File: config.mk
export PLATFORM = asap7
export DESIGN_NAME = four_bit_divider
export DESIGN_NICKNAME = d
export VERILOG_FILES = /design/src/rtl/div_pkg.sv /design/src/rtl/div_sub_stage.sv /design/src/rtl/full_adder.sv /design/src/rtl/four_bit_divider.sv
export SDC_FILE = /design/constraint.sdc
export NUM_CORES = 1
export LEC_CHECK = 0
export ABC_CLOCK_PERIOD_IN_PS = 750
export BUFFER_PORTS_ARGS = -buffer_cell BUFx2_ASAP7_75t_R
export CAP_MARGIN = 30
export CORE_ASPECT_RATIO = 0.6
export CORE_MARGIN = 0.5
export CORE_UTILIZATION = 23
export CORNER = BC
export DETAILED_ROUTE_END_ITERATION = 16
export PLACE_DENSITY = 0.39
export SLEW_MARGIN = 25
export SYNTH_ARGS = -nofsm -noshare
export SYNTH_HDL_FRONTEND = slang
export SYNTH_SLANG_ARGS = --single-unit
File: constraint.sdc
# times in ps, capacitances in fF
create_clock -name clk -period 750 [get_ports clk]
set_clock_uncertainty 20 [all_clocks]
set_input_delay 37.5 -clock clk [delete_from_list [all_inputs] [get_ports clk]]
set_output_delay 37.5 -clock clk [all_outputs]
set_load 10 [all_outputs]
File: src/rtl/div_pkg.sv
// Shared definitions for the restoring divider: FSM state encoding and counter sizing.
package div_pkg;

    typedef enum logic [1:0] {
        IDLE = 2'b00,
        RUN  = 2'b01,
        DONE = 2'b10
    } div_state_t;

    localparam int DIV_WIDTH = 4;
    localparam int CNT_W     = $clog2(DIV_WIDTH + 1);

    // Step counter must hold the value WIDTH itself, hence WIDTH+1 codes.
    function automatic int cnt_width(input int w);
        return $clog2(w + 1);
    endfunction

endpackage

File: src/rtl/div_sub_stage.sv
// Combinational N-bit subtractor: minuend + ~subtrahend + 1 as a ripple of full adders.
module div_sub_stage #(
    parameter int N = 5
) (
    input  logic [N-1:0] minuend,
    input  logic [N-1:0] subtrahend,
    output logic [N-1:0] diff,
    output logic         no_borrow
);

    logic [N:0] carry;

    assign carry[0] = 1'b1;

    for (genvar i = 0; i < N; i++) begin : g_bit
        full_adder u_fa (
            .a    (minuend[i]),
            .b    (~subtrahend[i]),
            .cin  (carry[i]),
            .sum  (diff[i]),
            .cout (carry[i+1])
        );
    end

    // Carry-out set means minuend >= subtrahend.
    assign no_borrow = carry[N];

endmodule

File: src/rtl/full_adder.sv
// One-bit full adder, the cell the trial subtractor is chained from.
module full_adder (
    input  logic a,
    input  logic b,
    input  logic cin,
    output logic sum,
    output logic cout
);

    assign sum  = a ^ b ^ cin;
    assign cout = (a & b) | (cin & (a ^ b));

endmodule

File: src/rtl/four_bit_divider.sv
// Sequential unsigned restoring divider, one shift/trial-subtract per clock.
// Optional DIV_ZERO_DETECT_EN: divisor 0 skips RUN and flags div_by_zero.
//   state | meaning
//   IDLE  | waiting for start
//   RUN   | WIDTH shift/subtract steps under the step counter
//   DONE  | results published, done pulse
module four_bit_divider
    import div_pkg::*;
#(
    parameter int WIDTH = 4
) (
    input  logic             clk,
    input  logic             reset,
    input  logic             start,
    input  logic [WIDTH-1:0] dividend,
    input  logic [WIDTH-1:0] divisor,
    output logic [WIDTH-1:0] quotient,
    output logic [WIDTH-1:0] remainder,
    output logic             busy,
    output logic             done,
    output logic             div_by_zero
);

    localparam int CW = cnt_width(WIDTH);
    localparam logic [CW-1:0] CNT_INIT = CW'(WIDTH);

    div_state_t state, state_next;

    logic [WIDTH:0]   rem_q;
    logic [WIDTH-1:0] quo_q;
    logic [WIDTH-1:0] dsr_q;
    logic [CW-1:0]    cnt;

    logic [WIDTH:0]   rem_shift;
    logic [WIDTH:0]   trial;
    logic [WIDTH:0]   rem_step;
    logic [WIDTH-1:0] quo_step;
    logic             no_borrow;
    logic             accept;
    logic             last_step;
    logic             zero_div;
    logic             unused_bits;

    // {R,Q} << 1; R's top bit is always 0 after a step, so it drops off.
    assign rem_shift = {rem_q[WIDTH-1:0], quo_q[WIDTH-1]};

    div_sub_stage #(.N(WIDTH + 1)) u_sub (
        .minuend    (rem_shift),
        .subtrahend ({1'b0, dsr_q}),
        .diff       (trial),
        .no_borrow  (no_borrow)
    );

    assign rem_step    = no_borrow ? trial : rem_shift;
    assign quo_step    = {quo_q[WIDTH-2:0], no_borrow};
    assign accept      = (state == IDLE) && start;
    assign last_step   = (state == RUN) && (cnt == CW'(1));
    assign unused_bits = rem_q[WIDTH];

`ifdef DIV_ZERO_DETECT_EN
    assign zero_div = accept && (divisor == '0);
`else
    assign zero_div = 1'b0;
`endif

    always_ff @(posedge clk) begin
        if (reset) begin
            state <= IDLE;
        end else begin
            state <= state_next;
        end
    end

    always_comb begin
        state_next = state;
        case (state)
            IDLE: begin
                if (zero_div) begin
                    state_next = DONE;
                end else if (start) begin
                    state_next = RUN;
                end
            end
            RUN: begin
                if (last_step) begin
                    state_next = DONE;
                end
            end
            DONE:    state_next = IDLE;
            default: state_next = IDLE;
        endcase
    end

    always_comb begin
        busy = (state == RUN) || (state == DONE);
        done = (state == DONE);
    end

    logic dz_q;

    always_ff @(posedge clk) begin
        if (reset) begin
            rem_q     <= '0;
            quo_q     <= '0;
            dsr_q     <= '0;
            cnt       <= '0;
            quotient  <= '0;
            remainder <= '0;
            dz_q      <= 1'b0;
        end else begin
            if (accept) begin
                quo_q <= dividend;
                dsr_q <= divisor;
                rem_q <= '0;
                cnt   <= CNT_INIT;
            end else if (state == RUN) begin
                quo_q <= quo_step;
                rem_q <= rem_step;
                cnt   <= cnt - CW'(1);
            end

            if (last_step) begin
                quotient  <= quo_step;
                remainder <= rem_step[WIDTH-1:0];
                dz_q      <= 1'b0;
            end else if (zero_div) begin
                quotient  <= '1;
                remainder <= dividend;
                dz_q      <= 1'b1;
            end
        end
    end

`ifdef DIV_ZERO_DETECT_EN
    assign div_by_zero = dz_q;
`else
    assign div_by_zero = 1'b0;
`endif

endmodule

* Word level (Yosys, flattened, before mapping)
Cells that the tools add are included.
** Word-level totals
- Flip-flop bits (word level) :: 25
- Output and inout bits :: 11
- Word-level logic and storage cells :: 57
** Operators by class
- $add $sub $neg :: 1
- Equal/unequal tests :: 5
- Multiplexer cells :: 10
- Bitwise logic cells :: 26
- Reduce and logical (&&, ||, !) cells :: 7
** Operators with widths (count)
- $mux 4 :: 5
- $and 1x1->1 :: 8
- $xor 1x1->1 :: 7
- $mux 3 :: 2
- $not 1->1 :: 6
- $or 1x1->1 :: 5
- $mux 2 :: 2
- $ne 2x2->1 const B :: 2
- $pmux 2 s2 :: 1
- $eq 3x1->1 const B :: 1
- $sub 3x1->3 const B :: 1
- $eq 2x1->1 const B :: 1
- $eq 2x2->1 const B :: 1
- $logic_and 1x1->1 :: 2
- $logic_not 2->1 :: 1
- $reduce_and 2->1 :: 1
- $reduce_bool 2->1 :: 1
- $reduce_or 2->1 :: 1
- $logic_or 1x1->1 :: 1

* Logic depth before layout (Yosys ltp)
Gate-level depths: netlist of the first run.
- Depth in word-level cells :: 13
- Mapped depth :: 10

* By module
Synthesis of the first run repeated with hierarchy kept, for this count alone.
** Unflattened totals
- Cells, all modules :: 157
- Area, all modules :: 18.954 um^2
** Modules (own cells, without submodules)
- four_bit_divider :: times used 1, cells each 136, area an instance 16.796 um^2
- full_adder :: times used 5, cells each 3, area an instance 0.350 um^2
- div_sub_stage :: times used 1, cells each 6, area an instance 0.408 um^2

* Least setup slack after synthesis of the first run
Ideal clock, no wire load.
- Path type :: register to register
- Start :: register dsr_q[0]
- End :: register remainder[0]
- Arrival :: 226.3 ps
- Required time :: 714.7 ps
- Setup slack :: 488.5 ps
- Cell stages (with the launch flop) :: 11
- Period minus slack after synthesis :: 261.5 ps
- Cell sequence :: DFFHQNx1 > INVx1 > AND2x2 > FAx1 > INVx1 > FAx1 > NOR2x1 > AOI22x1 > BUFx3 > AND5x1 > AO221x2
** On the way
- Word-level cells in the longest chain between the ends :: 13
- Elaborated cells on any way between the ends :: 15
- Those cells by class :: mux (2); bitwise (13)
** Ends and longest elaborated chain
- start, declared :: line four_bit_divider.sv:31 : logic [WIDTH-1:0] dsr_q;
- start signal, assigned :: line four_bit_divider.sv:113 : dsr_q <= divisor;
- $not 1->1 * :: line div_sub_stage.sv:18 : .b (~subtrahend[i]),
- $and 1x1->1 / $xor 1x1->1 (equally long branches) :: line full_adder.sv:11, full_adder.sv:10
- $or 1x1->1 :: line full_adder.sv:11 : assign cout = (a & b) | (cin & (a ^ b));
- $and 1x1->1 :: line full_adder.sv:11
- $or 1x1->1 :: line full_adder.sv:11
- $and 1x1->1 :: line full_adder.sv:11
- $or 1x1->1 :: line full_adder.sv:11
- $and 1x1->1 :: line full_adder.sv:11
- $or 1x1->1 :: line full_adder.sv:11
- $and 1x1->1 :: line full_adder.sv:11
- $or 1x1->1 :: line full_adder.sv:11
- $mux 4 * :: line four_bit_divider.sv:54 : assign rem_step = no_borrow ? trial : rem_shift;
- $mux 4 * :: line four_bit_divider.sv:122 : if (last_step) begin
- end signal, assigned :: line four_bit_divider.sv:124 : remainder <= rem_step[WIDTH-1:0];
- end signal, assigned :: line four_bit_divider.sv:128 : remainder <= dividend;
- end, declared :: line four_bit_divider.sv:18 : output logic [WIDTH-1:0] remainder,
Mark *: on every way between the ends. The rest lies on a longest branch, timed or not. The select of a mux whose other input is x is not followed.
A chain may end at the register's enable or synchronous reset.

* Worst setup path after layout of the first run
Same ends and word-level chain as after synthesis.

==> impl_results.md, run 1 <==
- DIE HEIGHT: 7.98 µm
- Internal power consumption: 0.0874 mW
- CTS H-Tree Depth: 1
- Total clock buffers created by CTS: 3
- Proportion of power drawn by the clock network: approximately 28%
- Comb pwr share: 25.4%
- P_sw: 0.0369 mW
- Arrival time of the worst setup path: about 290 ps
- Number of buffers on the longest clock path: 2
- Clock root buffer master: BUFx4_ASAP7_75t_R
- Floorplan Core Area: 78.0 µm²
- Chip Width: 12.6 µm
- Slew Viols, Final: 0
- Layout overhead on the synthesized area: 16.1%
- Slowest Stage Delay on Critical Path: 38 ps
- Crit path setup slack, layout: 476 ps
- Total iterations of the first detailed-routing run: 2
- Number of setup buffers added after CTS: 0
- Final worst path period share: 36.5%
- Synthesized Nets: 157
- Post-layout minimum cycle time: between 200 and 300 ps
- Achievable clock frequency: approximately 3700 MHz
- Ordered list of cells on the worst path: INVx1 > AND2x2 > FAx1 > INVx1 > FAx1 > NOR2x1 > AOI22x1 > AND5x1 > AO221x2
- Worst-skew pair later-pin latency: 41 ps
- Detailed Route WL: between 300 and 400 µm
- Count of state elements after synthesis: 25
- Post-Syn Instances: 144
- Power Density: approximately 5700 nW/µm²
- Drt initial violations: 27
- Final-report hold violation count: 0
- Result of the run: complete, no violations
- Fin Hold WS: between 2 and 2.5 ps
- Buf+Inv Stages, Crit Path: 2
- Number of max-cap violations: 0
- M4 layer wire length in the routed design: between 20 and 30 µm
- Total DRC errors in the routed layout: 0
- Avg Vias per Cell: ~5.9
- Clock tree from TritonCTS: built
- Residual overflow from global routing: 0
- Largest net degree at the start of global routing: 21
- Cell types occupying the most area after synthesis: DFFHQNx1_ASAP7_75t_R, OA211x2_ASAP7_75t_R, NAND2x1_ASAP7_75t_R
- Count of antenna diodes in the layout: 0
- Setup violation total in the final timing report: 0
- Number of global-route vias before repair: 1,219
- Yosys warning count: 1
- Worst-margin pin slew: 101 ps
- Clock Sink Count: 25
- Final-layout fill cell count: 375
- Syn avg cell area: between 0.1 and 0.15 µm²
- Final net count: 178
- Type of the worst min-delay path: input pin to register
- Switching share of power: 29.7%
- Final GP Congestion: 0.486
- Clock-pin slew on the worst setup and hold paths: 21 ps
- Final core area utilization: between 20 and 30%
- Post-detailed-placement cell area: between 20 and 25 µm²
- Sequential Power Share: 46.2%
- Area share of the largest cell type after synthesis: 39.0%
- Sequential-to-total area share from yosys stat: between 30% and 40%
- IO Count: 22
- Max transition margin: 68.5%
- Worst ir drop on vdd: 1420 µV
- Total half-perimeter wirelength after legalization and detailed placement: roughly 280 µm
- Routed wl M3: 143 µm
- Wirelength per Cell: ~1.7 µm
- Number of library cell types mapped by synthesis: 33
- CP max stage cell: AOI22x1_ASAP7_75t_R
- GRT Resource Usage Total: 4.83%
- Count of nets left with antenna violations after detail routing: 0
- Worst setup path category: register to register
- Setup repair after global routing missed its margin: false
- Top routing layer in use: M5
- Startpoint class of the critical path: register
- DR vias: roughly 1,300
- Starting utilization of the core area: about a quarter
- Count of instances resized after the clock tree is built: 0
- Die Footprint: 101 µm²
- Total negative slack for setup checks: 0 ps
- Worst slack, placed: 473 ps
- Post-Layout Inst Area: ~22 µm²
- Kind of cell adding the most delay to the critical path: simple AND/OR/NAND/NOR gates
- Worst Setup End Kind: register
- Count of input and output buffers: 20
- Cell type with the largest total area after synthesis: DFFHQNx1_ASAP7_75t_R
- Number of hold buffers added after CTS: 2
- Highest fanout seen on the critical path: 11
- Number of cell rows: 25
- Fraction of final layout cells with drive strength greater than 1: between 40% and 50%
- Critical path required time: 764 ps
- Global-route wire length before repair: around 600 µm
- M2 Routed Length: 191 µm
- Static Leakage: 13.7 nW
- Post-Synthesis Cell Area: between 15 and 20 µm²
## layer usage
layer  vias to the layer above  track usage (%)
M1                         522                -
M2                         676             12.4
M3                          54             7.71
M4                          11             2.59
M5                           0             1.01
M6                           0                0
M7                           -                0
## cell type report
class                   instances  area (µm²)  area share [%]
clock buffers                   4       0.539            2.49
multi-input cells              88        9.62            44.4
inverters                      24        1.12            5.18
flip-flops and latches         25        7.29            33.6
repair buffers                 22        1.60            7.40
well taps                      50        1.46            6.72
tie cells                       1      0.0437           0.202
## cell usage after synthesis
| cell type | n |
|---|---|
| AND2x2_ASAP7_75t_R | 8 |
| AND2x4_ASAP7_75t_R | 1 |
| AND3x1_ASAP7_75t_R | 7 |
| AND4x1_ASAP7_75t_R | 1 |
| AND4x2_ASAP7_75t_R | 1 |
| AND5x1_ASAP7_75t_R | 2 |
| AND5x2_ASAP7_75t_R | 1 |
| AO221x1_ASAP7_75t_R | 2 |
| AO221x2_ASAP7_75t_R | 1 |
| AO32x1_ASAP7_75t_R | 4 |
| AOI21x1_ASAP7_75t_R | 1 |
| AOI22x1_ASAP7_75t_R | 1 |
| BUFx2_ASAP7_75t_R | 3 |
| BUFx3_ASAP7_75t_R | 1 |
| BUFx6f_ASAP7_75t_R | 2 |
| DFFHQNx1_ASAP7_75t_R | 25 |
| FAx1_ASAP7_75t_R | 2 |
| INVx1_ASAP7_75t_R | 22 |
| INVx2_ASAP7_75t_R | 1 |
| INVx5_ASAP7_75t_R | 1 |
| NAND2x1_ASAP7_75t_R | 14 |
| NAND3x1_ASAP7_75t_R | 2 |
| NOR2x1_ASAP7_75t_R | 3 |
| OA211x2_ASAP7_75t_R | 11 |
| OA21x2_ASAP7_75t_R | 11 |
| OAI21x1_ASAP7_75t_R | 1 |
| OR2x2_ASAP7_75t_R | 6 |
| OR3x1_ASAP7_75t_R | 2 |
| OR3x2_ASAP7_75t_R | 1 |
| OR4x1_ASAP7_75t_R | 1 |
| OR4x2_ASAP7_75t_R | 1 |
| TIELOx1_ASAP7_75t_R | 1 |
| XNOR2x2_ASAP7_75t_R | 3 |
## state kept, by name (all words and copies together), names as in the netlist
name and cells:
dsr_q 4, remainder 4, quo_q 4, quotient 4, cnt 3, rem_q 4
state 2
## tightest hold or removal path, cell delays in order
cell	delay (ps)
BUFx2_ASAP7_75t_R	10
AO32x1_ASAP7_75t_R	13
OA21x2_ASAP7_75t_R	16
## power by group through the flow
stage,clock network [mW],logic (mW),registers (mW)
final,0.0352,0.0316,0.0574
after global routing,0.0376,0.0333,0.0577
after CTS,0.0361,0.0319,0.0575
after detailed placement,0,0.0315,0.0594
after global placement,0,0.0316,0.0595
after floorplan,0,0.0282,0.0591
## cells in the final DEF (no fill, tap or decap), drive strengths merged, types with 3 or more instances in the layout
cell type / n
OR2: 6
AND3: 7
OA211: 11
AND2: 9
AND5: 3
BUF: 26
AO221: 3
INV: 24
NOR2: 3
DFFHQN: 25
NAND2: 14
AO32: 4
OR3: 3
OA21: 11
XNOR2: 3
## through the flow
stage,std cells,total power [mW]
2_1_floorplan,144,0.0872
6_report,214,0.124
4_1_cts,214,0.125
3_5_place_dp,208,0.0910
3_3_place_gp,208,0.0911
5_1_grt,214,0.129
## cells by family after synthesis
kind of cell	synth area share [%]
AND/OR/NAND/NOR	26.9
AO/OA/AOI/OAI	19.8
buffers and inverters	9.21
flip-flops	39.0
XOR/XNOR	2.58
adder cells (fa/ha/maj)	2.19
other	0.234
## final timing paths
check / slack [ps] / from / cells past startpoint / endpoint
worst max register to register: 476 / dsr_q[0] / 9 / remainder[0]
worst max-delay path: 476 / dsr_q[0] / 9 / remainder[0]
worst min-delay path: 2 / dividend[3] / 3 / quo_q[3]
worst min register to register: 29 / remainder[1] / 2 / remainder[1]
Power figures use the tool's default switching activity.
==> run 2: changes to the inputs <==
--- a/config.mk
+++ b/config.mk
@@ -5,7 +5,7 @@
 export SDC_FILE = /design/constraint.sdc
 export NUM_CORES = 1
 export LEC_CHECK = 0
-export ABC_CLOCK_PERIOD_IN_PS = 750
+export ABC_CLOCK_PERIOD_IN_PS = 280
 export BUFFER_PORTS_ARGS = -buffer_cell BUFx2_ASAP7_75t_R
 export CAP_MARGIN = 30
 export CORE_ASPECT_RATIO = 0.6
==> constraint.sdc (replaced) <==
# times in ps, capacitances in fF
create_clock -name clk -period 280 [get_ports clk]
set_clock_uncertainty 20 [all_clocks]
set_input_delay 14 -clock clk [delete_from_list [all_inputs] [get_ports clk]]
set_output_delay 14 -clock clk [all_outputs]
set_load 10 [all_outputs]
==> run 2 against run 1 <==
Net effect:
- routed wire length increased by 1.6%
- sequential power increased to 2.7 times the previous value
- via count increased by 10%
- flip-flop and latch count unchanged
- cell count increased by 11%
- critical path type unchanged
- critical endpoint unchanged
==> impl_results.md, run 2 (same netlist as run 1, synthesis figures left out) <==
- Count of nets left with antenna violations after detail routing: 0
- Fraction of final layout cells with drive strength greater than 1: between 50% and 60%
- Number of cell rows: 25
- Total DRC errors in the routed layout: 0
- Chip Width: 12.6 µm
- Post-Layout Inst Area: 23.4 µm²
- CTS H-Tree Depth: 1
- DIE HEIGHT: 7.98 µm
- Count of antenna diodes in the layout: 0
- Final worst path period share: 91.6%
- Clock-pin slew on the worst setup and hold paths: approximately 22 ps
- Setup violation total in the final timing report: 0
- Top library cells by usage in the layout, fill and taps aside: BUFx2_ASAP7_75t_R, DFFHQNx1_ASAP7_75t_R, INVx1_ASAP7_75t_R, NAND2x1_ASAP7_75t_R
- Starting utilization of the core area: 23.9%
- Worst ir drop on vdd: ~3000 µV
- Internal power consumption: 0.240 mW
- Final net count: 201
- Final instance count without filler cells: 237
- Floorplan Core Area: 78.0 µm²
- Total iterations of the first detailed-routing run: 4
- Max transition margin: 73.7%
- Number of buffers on the longest clock path: 2
- IO Count: 22
- Final-report hold violation count: 0
- Clock tree from TritonCTS: built
- Clock Sink Count: 25
- Highest fanout seen on the critical path: 11
- Worst-skew pair later-pin latency: 42 ps
- Count of input and output buffers: 20
- Layout overhead on the synthesized area: 25.4%
- Static Leakage: 14.9 nW
- Commonest non-fill, non-tap cell in the layout: BUFx2_ASAP7_75t_R
- M2 Routed Length: 198 µm
- Count of instances resized after the clock tree is built: 0
- Arrival time of the worst setup path: ~270 ps
- Avg Vias per Cell: 5.89
- Slew Viols, Final: 0
- Achievable clock frequency: ~3900 MHz
- Final-layout fill cell count: ~380
- Final GP Congestion: ~0.49
- Result of the run: complete, no violations
- Detailed Route WL: between 300 and 400 µm
- Global-route wire length before repair: roughly 630 µm
- Clock root buffer master: BUFx4_ASAP7_75t_R
- Routed wl M3: 149 µm
- Sum of internal, switching and leakage power: 0.341 mW
- Worst Setup End Kind: register
- Type of the worst min-delay path: input pin to register
- Power Density: between 10,000 and 15,000 nW/µm²
- M4 layer wire length in the routed design: 28 µm
- Setup repair after global routing missed its margin: false
- Worst-margin pin slew: 84.2 ps
- Comb pwr share: 27.1%
- Number of hold buffers added after CTS: 21
- Number of max-cap violations: 0
- Residual overflow from global routing: 0
- Startpoint class of the critical path: register
- Total negative slack for setup checks: 0 ps
- Number of setup buffers added after CTS: 0
- Wirelength per Cell: 1.60 µm
- Post-layout minimum cycle time: between 200 and 300 ps
- Number of global-route vias before repair: 1,307
- Sequential Power Share: between 40 and 50%
- Largest net degree at the start of global routing: 15
- Die Footprint: 101 µm²
- Proportion of power drawn by the clock network: between 20 and 30%
- Switching share of power: 29.6%
- DR vias: ~1,400
- Total half-perimeter wirelength after legalization and detailed placement: ~280 µm
- P_sw: 0.101 mW
- Final core area utilization: 30.0%
- Total clock buffers created by CTS: 3
- Cells after DPL: 212
- Critical path required time: just under 300 ps
- Worst setup path category: register to register
- GRT Resource Usage Total: 4.94%
- Drt initial violations: 41
- Post-detailed-placement cell area: 21.3 µm²
run 2: cell type report:
class / instances / area, µm² / share of cell area (%)
Clock buffer: 4 / 0.539 / 2.30
Inverter: 24 / 1.12 / 4.79
Multi-Input combinational cell: 88 / 9.62 / 41.1
Sequential cell: 25 / 7.29 / 31.1
Tap cell: 50 / 1.46 / 6.23
Tie cell: 1 / 0.0437 / 0.187
Timing Repair Buffer: 45 / 3.34 / 14.3
run 2: final timing paths:
check | startpoint | end | slack (ps) | depth (start not counted)
setup / recovery | dsr_q[0] | remainder[0] | 23 | 9
hold / removal | start | cnt[0] | 1 | 5
setup reg to reg | dsr_q[0] | remainder[0] | 23 | 9
hold reg to reg | quotient[0] | quotient[0] | 32 | 2
run 2: worst max-delay path, stage by stage (launching register included):
cell                  delay, ps
DFFHQNx1_ASAP7_75t_R         38
INVx1_ASAP7_75t_R             8
AND2x2_ASAP7_75t_R           17
FAx1_ASAP7_75t_R             14
INVx1_ASAP7_75t_R            12
FAx1_ASAP7_75t_R             31
NOR2x1_ASAP7_75t_R           18
AOI22x1_ASAP7_75t_R          38
AND5x1_ASAP7_75t_R           35
AO221x2_ASAP7_75t_R          17
run 2: stage by stage:
step                setup WS, ps  hold WS [ps]
finish                      23.4          1.40
global route                14.1          2.03
CTS                         22.2         0.804
detailed placement          19.6          16.8
global placement            23.3          16.6
floorplan                   18.5         0.659
run 2: power groups by stage:
| stage | combinational, mW | sequential, mW | clock, mW |
|---|---|---|---|
| floorplan | 0.0754 | 0.158 | 0 |
| global placement | 0.0867 | 0.159 | 0 |
| detailed placement | 0.0864 | 0.159 | 0 |
| CTS | 0.0930 | 0.154 | 0.0984 |
| global route | 0.0973 | 0.154 | 0.102 |
| finish | 0.0925 | 0.154 | 0.0952 |
run 2: per-layer routing:
| metal | up-vias | part of all wire [%] | global-route usage, % |
|---|---|---|---|
| M7 | - | 0 | 0 |
| M6 | 0 | 0 | 0 |
| M5 | 0 | 1.1 | 0.546 |
| M4 | 13 | 7.4 | 2.55 |
| M3 | 60 | 39 | 7.62 |
| M2 | 754 | 52 | 13.5 |
| M1 | 568 | - | - |
==> run 3: changes to the inputs <==
--- a/config.mk
+++ b/config.mk
@@ -8,12 +8,14 @@
 export ABC_CLOCK_PERIOD_IN_PS = 280
 export BUFFER_PORTS_ARGS = -buffer_cell BUFx2_ASAP7_75t_R
 export CAP_MARGIN = 30
+export CELL_PAD_IN_SITES_DETAIL_PLACEMENT = 1
+export CELL_PAD_IN_SITES_GLOBAL_PLACEMENT = 1
 export CORE_ASPECT_RATIO = 0.6
 export CORE_MARGIN = 0.5
 export CORE_UTILIZATION = 23
 export CORNER = BC
 export DETAILED_ROUTE_END_ITERATION = 16
-export PLACE_DENSITY = 0.39
+export PLACE_DENSITY = 0.46
 export SLEW_MARGIN = 25
 export SYNTH_ARGS = -nofsm -noshare
 export SYNTH_HDL_FRONTEND = slang
==> run 3 against run 2 <==
Net effect:
- global-route usage up 0.45 points
- die area unchanged
- final area down 0.62%
- non-clock buffer count unchanged
- utilization down 0.19 points
- sequential share of layout area up 0.20 points
==> impl_results.md, run 3 (same netlist as run 1, synthesis figures left out) <==
- Result of the run: complete, no violations
- DIE HEIGHT: 7.98 µm
- Top library cells by usage in the layout, fill and taps aside: BUFx2_ASAP7_75t_R, DFFHQNx1_ASAP7_75t_R, INVx1_ASAP7_75t_R, NAND2x1_ASAP7_75t_R
- Number of global-route vias before repair: 1,399
- Max transition margin: 73.3%
- CTS H-Tree Depth: 1
- CP max stage cell: DFFHQNx1_ASAP7_75t_R
- Number of max-cap violations: 0
- Total iterations of the first detailed-routing run: 3
- Largest net degree at the start of global routing: 14
- Avg Vias per Cell: between 5 and 6
- Type of the worst min-delay path: input pin to register
- Floorplan Core Area: 78.0 µm²
- Commonest non-fill, non-tap cell in the layout: BUFx2_ASAP7_75t_R
- Crit path setup slack, layout: approximately 24 ps
- Total half-perimeter wirelength after legalization and detailed placement: 313 µm
- Worst setup path category: register to register
- DR vias: 1,373
- Clock Sink Count: 25
- Static Leakage: ~15 nW
- Worst Setup End Kind: register
- Setup violation total in the final timing report: 0
- Total clock buffers created by CTS: 3
- Wirelength per Cell: about 1.8 µm
- Final GP Congestion: 0.494
- Total DRC errors in the routed layout: 0
- Final-layout fill cell count: 427
- Detailed Route WL: 419 µm
- Clock-pin slew on the worst setup and hold paths: 20 ps
- Clock root buffer master: BUFx4_ASAP7_75t_R
- Count of nets left with antenna violations after detail routing: 0
- Total negative slack for setup checks: 0 ps
- Worst ir drop on vdd: 2430 µV
- Final-report hold violation count: 0
- Drt initial violations: 15
- Clock tree from TritonCTS: built
- Final net count: around 200
- Post-layout minimum cycle time: 256 ps
- Arrival time of the worst setup path: 271 ps
- Count of antenna diodes in the layout: 0
- IO Count: 22
- Slowest Stage Delay on Critical Path: 38 ps
- Achievable clock frequency: around 3900 MHz
- Count of input and output buffers: 20
- Routed wl M3: approximately 170 µm
- Number of setup buffers added after CTS: 0
- Worst-skew pair later-pin latency: 41 ps
- Starting utilization of the core area: a little under a quarter
- Number of cell rows: 25
- Number of buffers on the longest clock path: 2
- Chip Width: 12.6 µm
- GRT Resource Usage Total: 5.39%
- Fraction of final layout cells with drive strength greater than 1: 51.3%
- Power Density: 13,900 nW/µm²
- M2 Routed Length: 220 µm
- Setup repair after global routing missed its margin: false
- Final worst path period share: roughly nine tenths
- Die Footprint: 101 µm²
- Critical path required time: 295 ps
- Layout overhead on the synthesized area: 24.6%
- Ordered list of cells on the worst path: INVx1 > AND2x2 > FAx1 > INVx1 > FAx1 > NOR2x1 > AOI22x1 > BUFx3 > OR2x2 > OA211x2
- Global-route wire length before repair: 680 µm
- Slew Viols, Final: 0
- Residual overflow from global routing: 0
- Worst-margin pin slew: 85.5 ps
- Worst slack, placed: 18.3 ps
- M4 layer wire length in the routed design: roughly 25 µm
- Startpoint class of the critical path: register
- Highest fanout seen on the critical path: 9
run 3: layout make-up:
cell class / count / area [µm²] / area share [%]
Clock buffer: 4 / 0.379 / 1.63
Inverter: 24 / 1.12 / 4.82
Multi-Input combinational cell: 88 / 9.62 / 41.4
Sequential cell: 25 / 7.29 / 31.3
Tap cell: 50 / 1.46 / 6.27
Tie cell: 1 / 0.0437 / 0.188
Timing Repair Buffer: 45 / 3.35 / 14.4
run 3: report_power, final:
part / switching, mW / leakage (nW) / total (mW) / internal [mW]
logic: 0.0494 / 10.3 / 0.0953 / 0.0459
clock network: 0.0427 / 0.272 / 0.0732 / 0.0305
registers: 0.00807 / 4.08 / 0.154 / 0.146
total: 0.100 / 14.7 / 0.322 / 0.222
run 3: worst max-delay path: cells and delay by family, from the launching register on:
kind | cells | cell delay, ps
buffers and inverters | 3 | 44
AO/OA/AOI/OAI | 2 | 51
flip-flops | 1 | 38
adder cells (fa/ha/maj) | 2 | 45
AND/OR/NAND/NOR | 3 | 50
run 3: metrics by stage:
| step | instance area [µm²] | hold slack [ps] | instances | util, % | power (mW) |
|---|---|---|---|---|---|
| 6_report | 23.3 | 1.07 | 237 | 29.8 | 0.322 |
| 5_1_grt | 23.3 | 0.519 | 237 | 29.8 | 0.334 |
| 4_1_cts | 23.3 | 0.675 | 237 | 29.8 | 0.326 |
| 3_5_place_dp | 21.4 | 16.8 | 213 | 27.5 | 0.249 |
| 3_3_place_gp | 21.4 | 16.6 | 213 | 27.5 | 0.249 |
| 2_1_floorplan | 18.7 | 0.659 | 144 | - | 0.234 |
run 3: worst paths after layout:
check               from     endpoint  slack [ps]  cells past startpoint
max             dsr_q[0]  quotient[0]          24                     10
min           divisor[0]     dsr_q[0]           1                      4
max reg2reg     dsr_q[0]  quotient[0]          24                     10
min reg2reg  quotient[0]  quotient[0]          32                      2
run 3: metal layers:
layer | vias up | track usage, % | part of all wire, %
M1 | 569 | - | -
M3 | 46 | 9.26 | 40
M2 | 748 | 14.0 | 53
M7 | - | 0 | 0
M6 | 0 | 0 | 0
M5 | 0 | 0.420 | 0.72
M4 | 10 | 2.47 | 6.0
run 3: repair_timing:
item | 4_1_cts | 5_1_grt
setup endpoints to repair | 0 | 0
endpoints found under the hold margin | 15 | 0
gates resized for setup | 0 | 0
hold buffers | 20 | 0
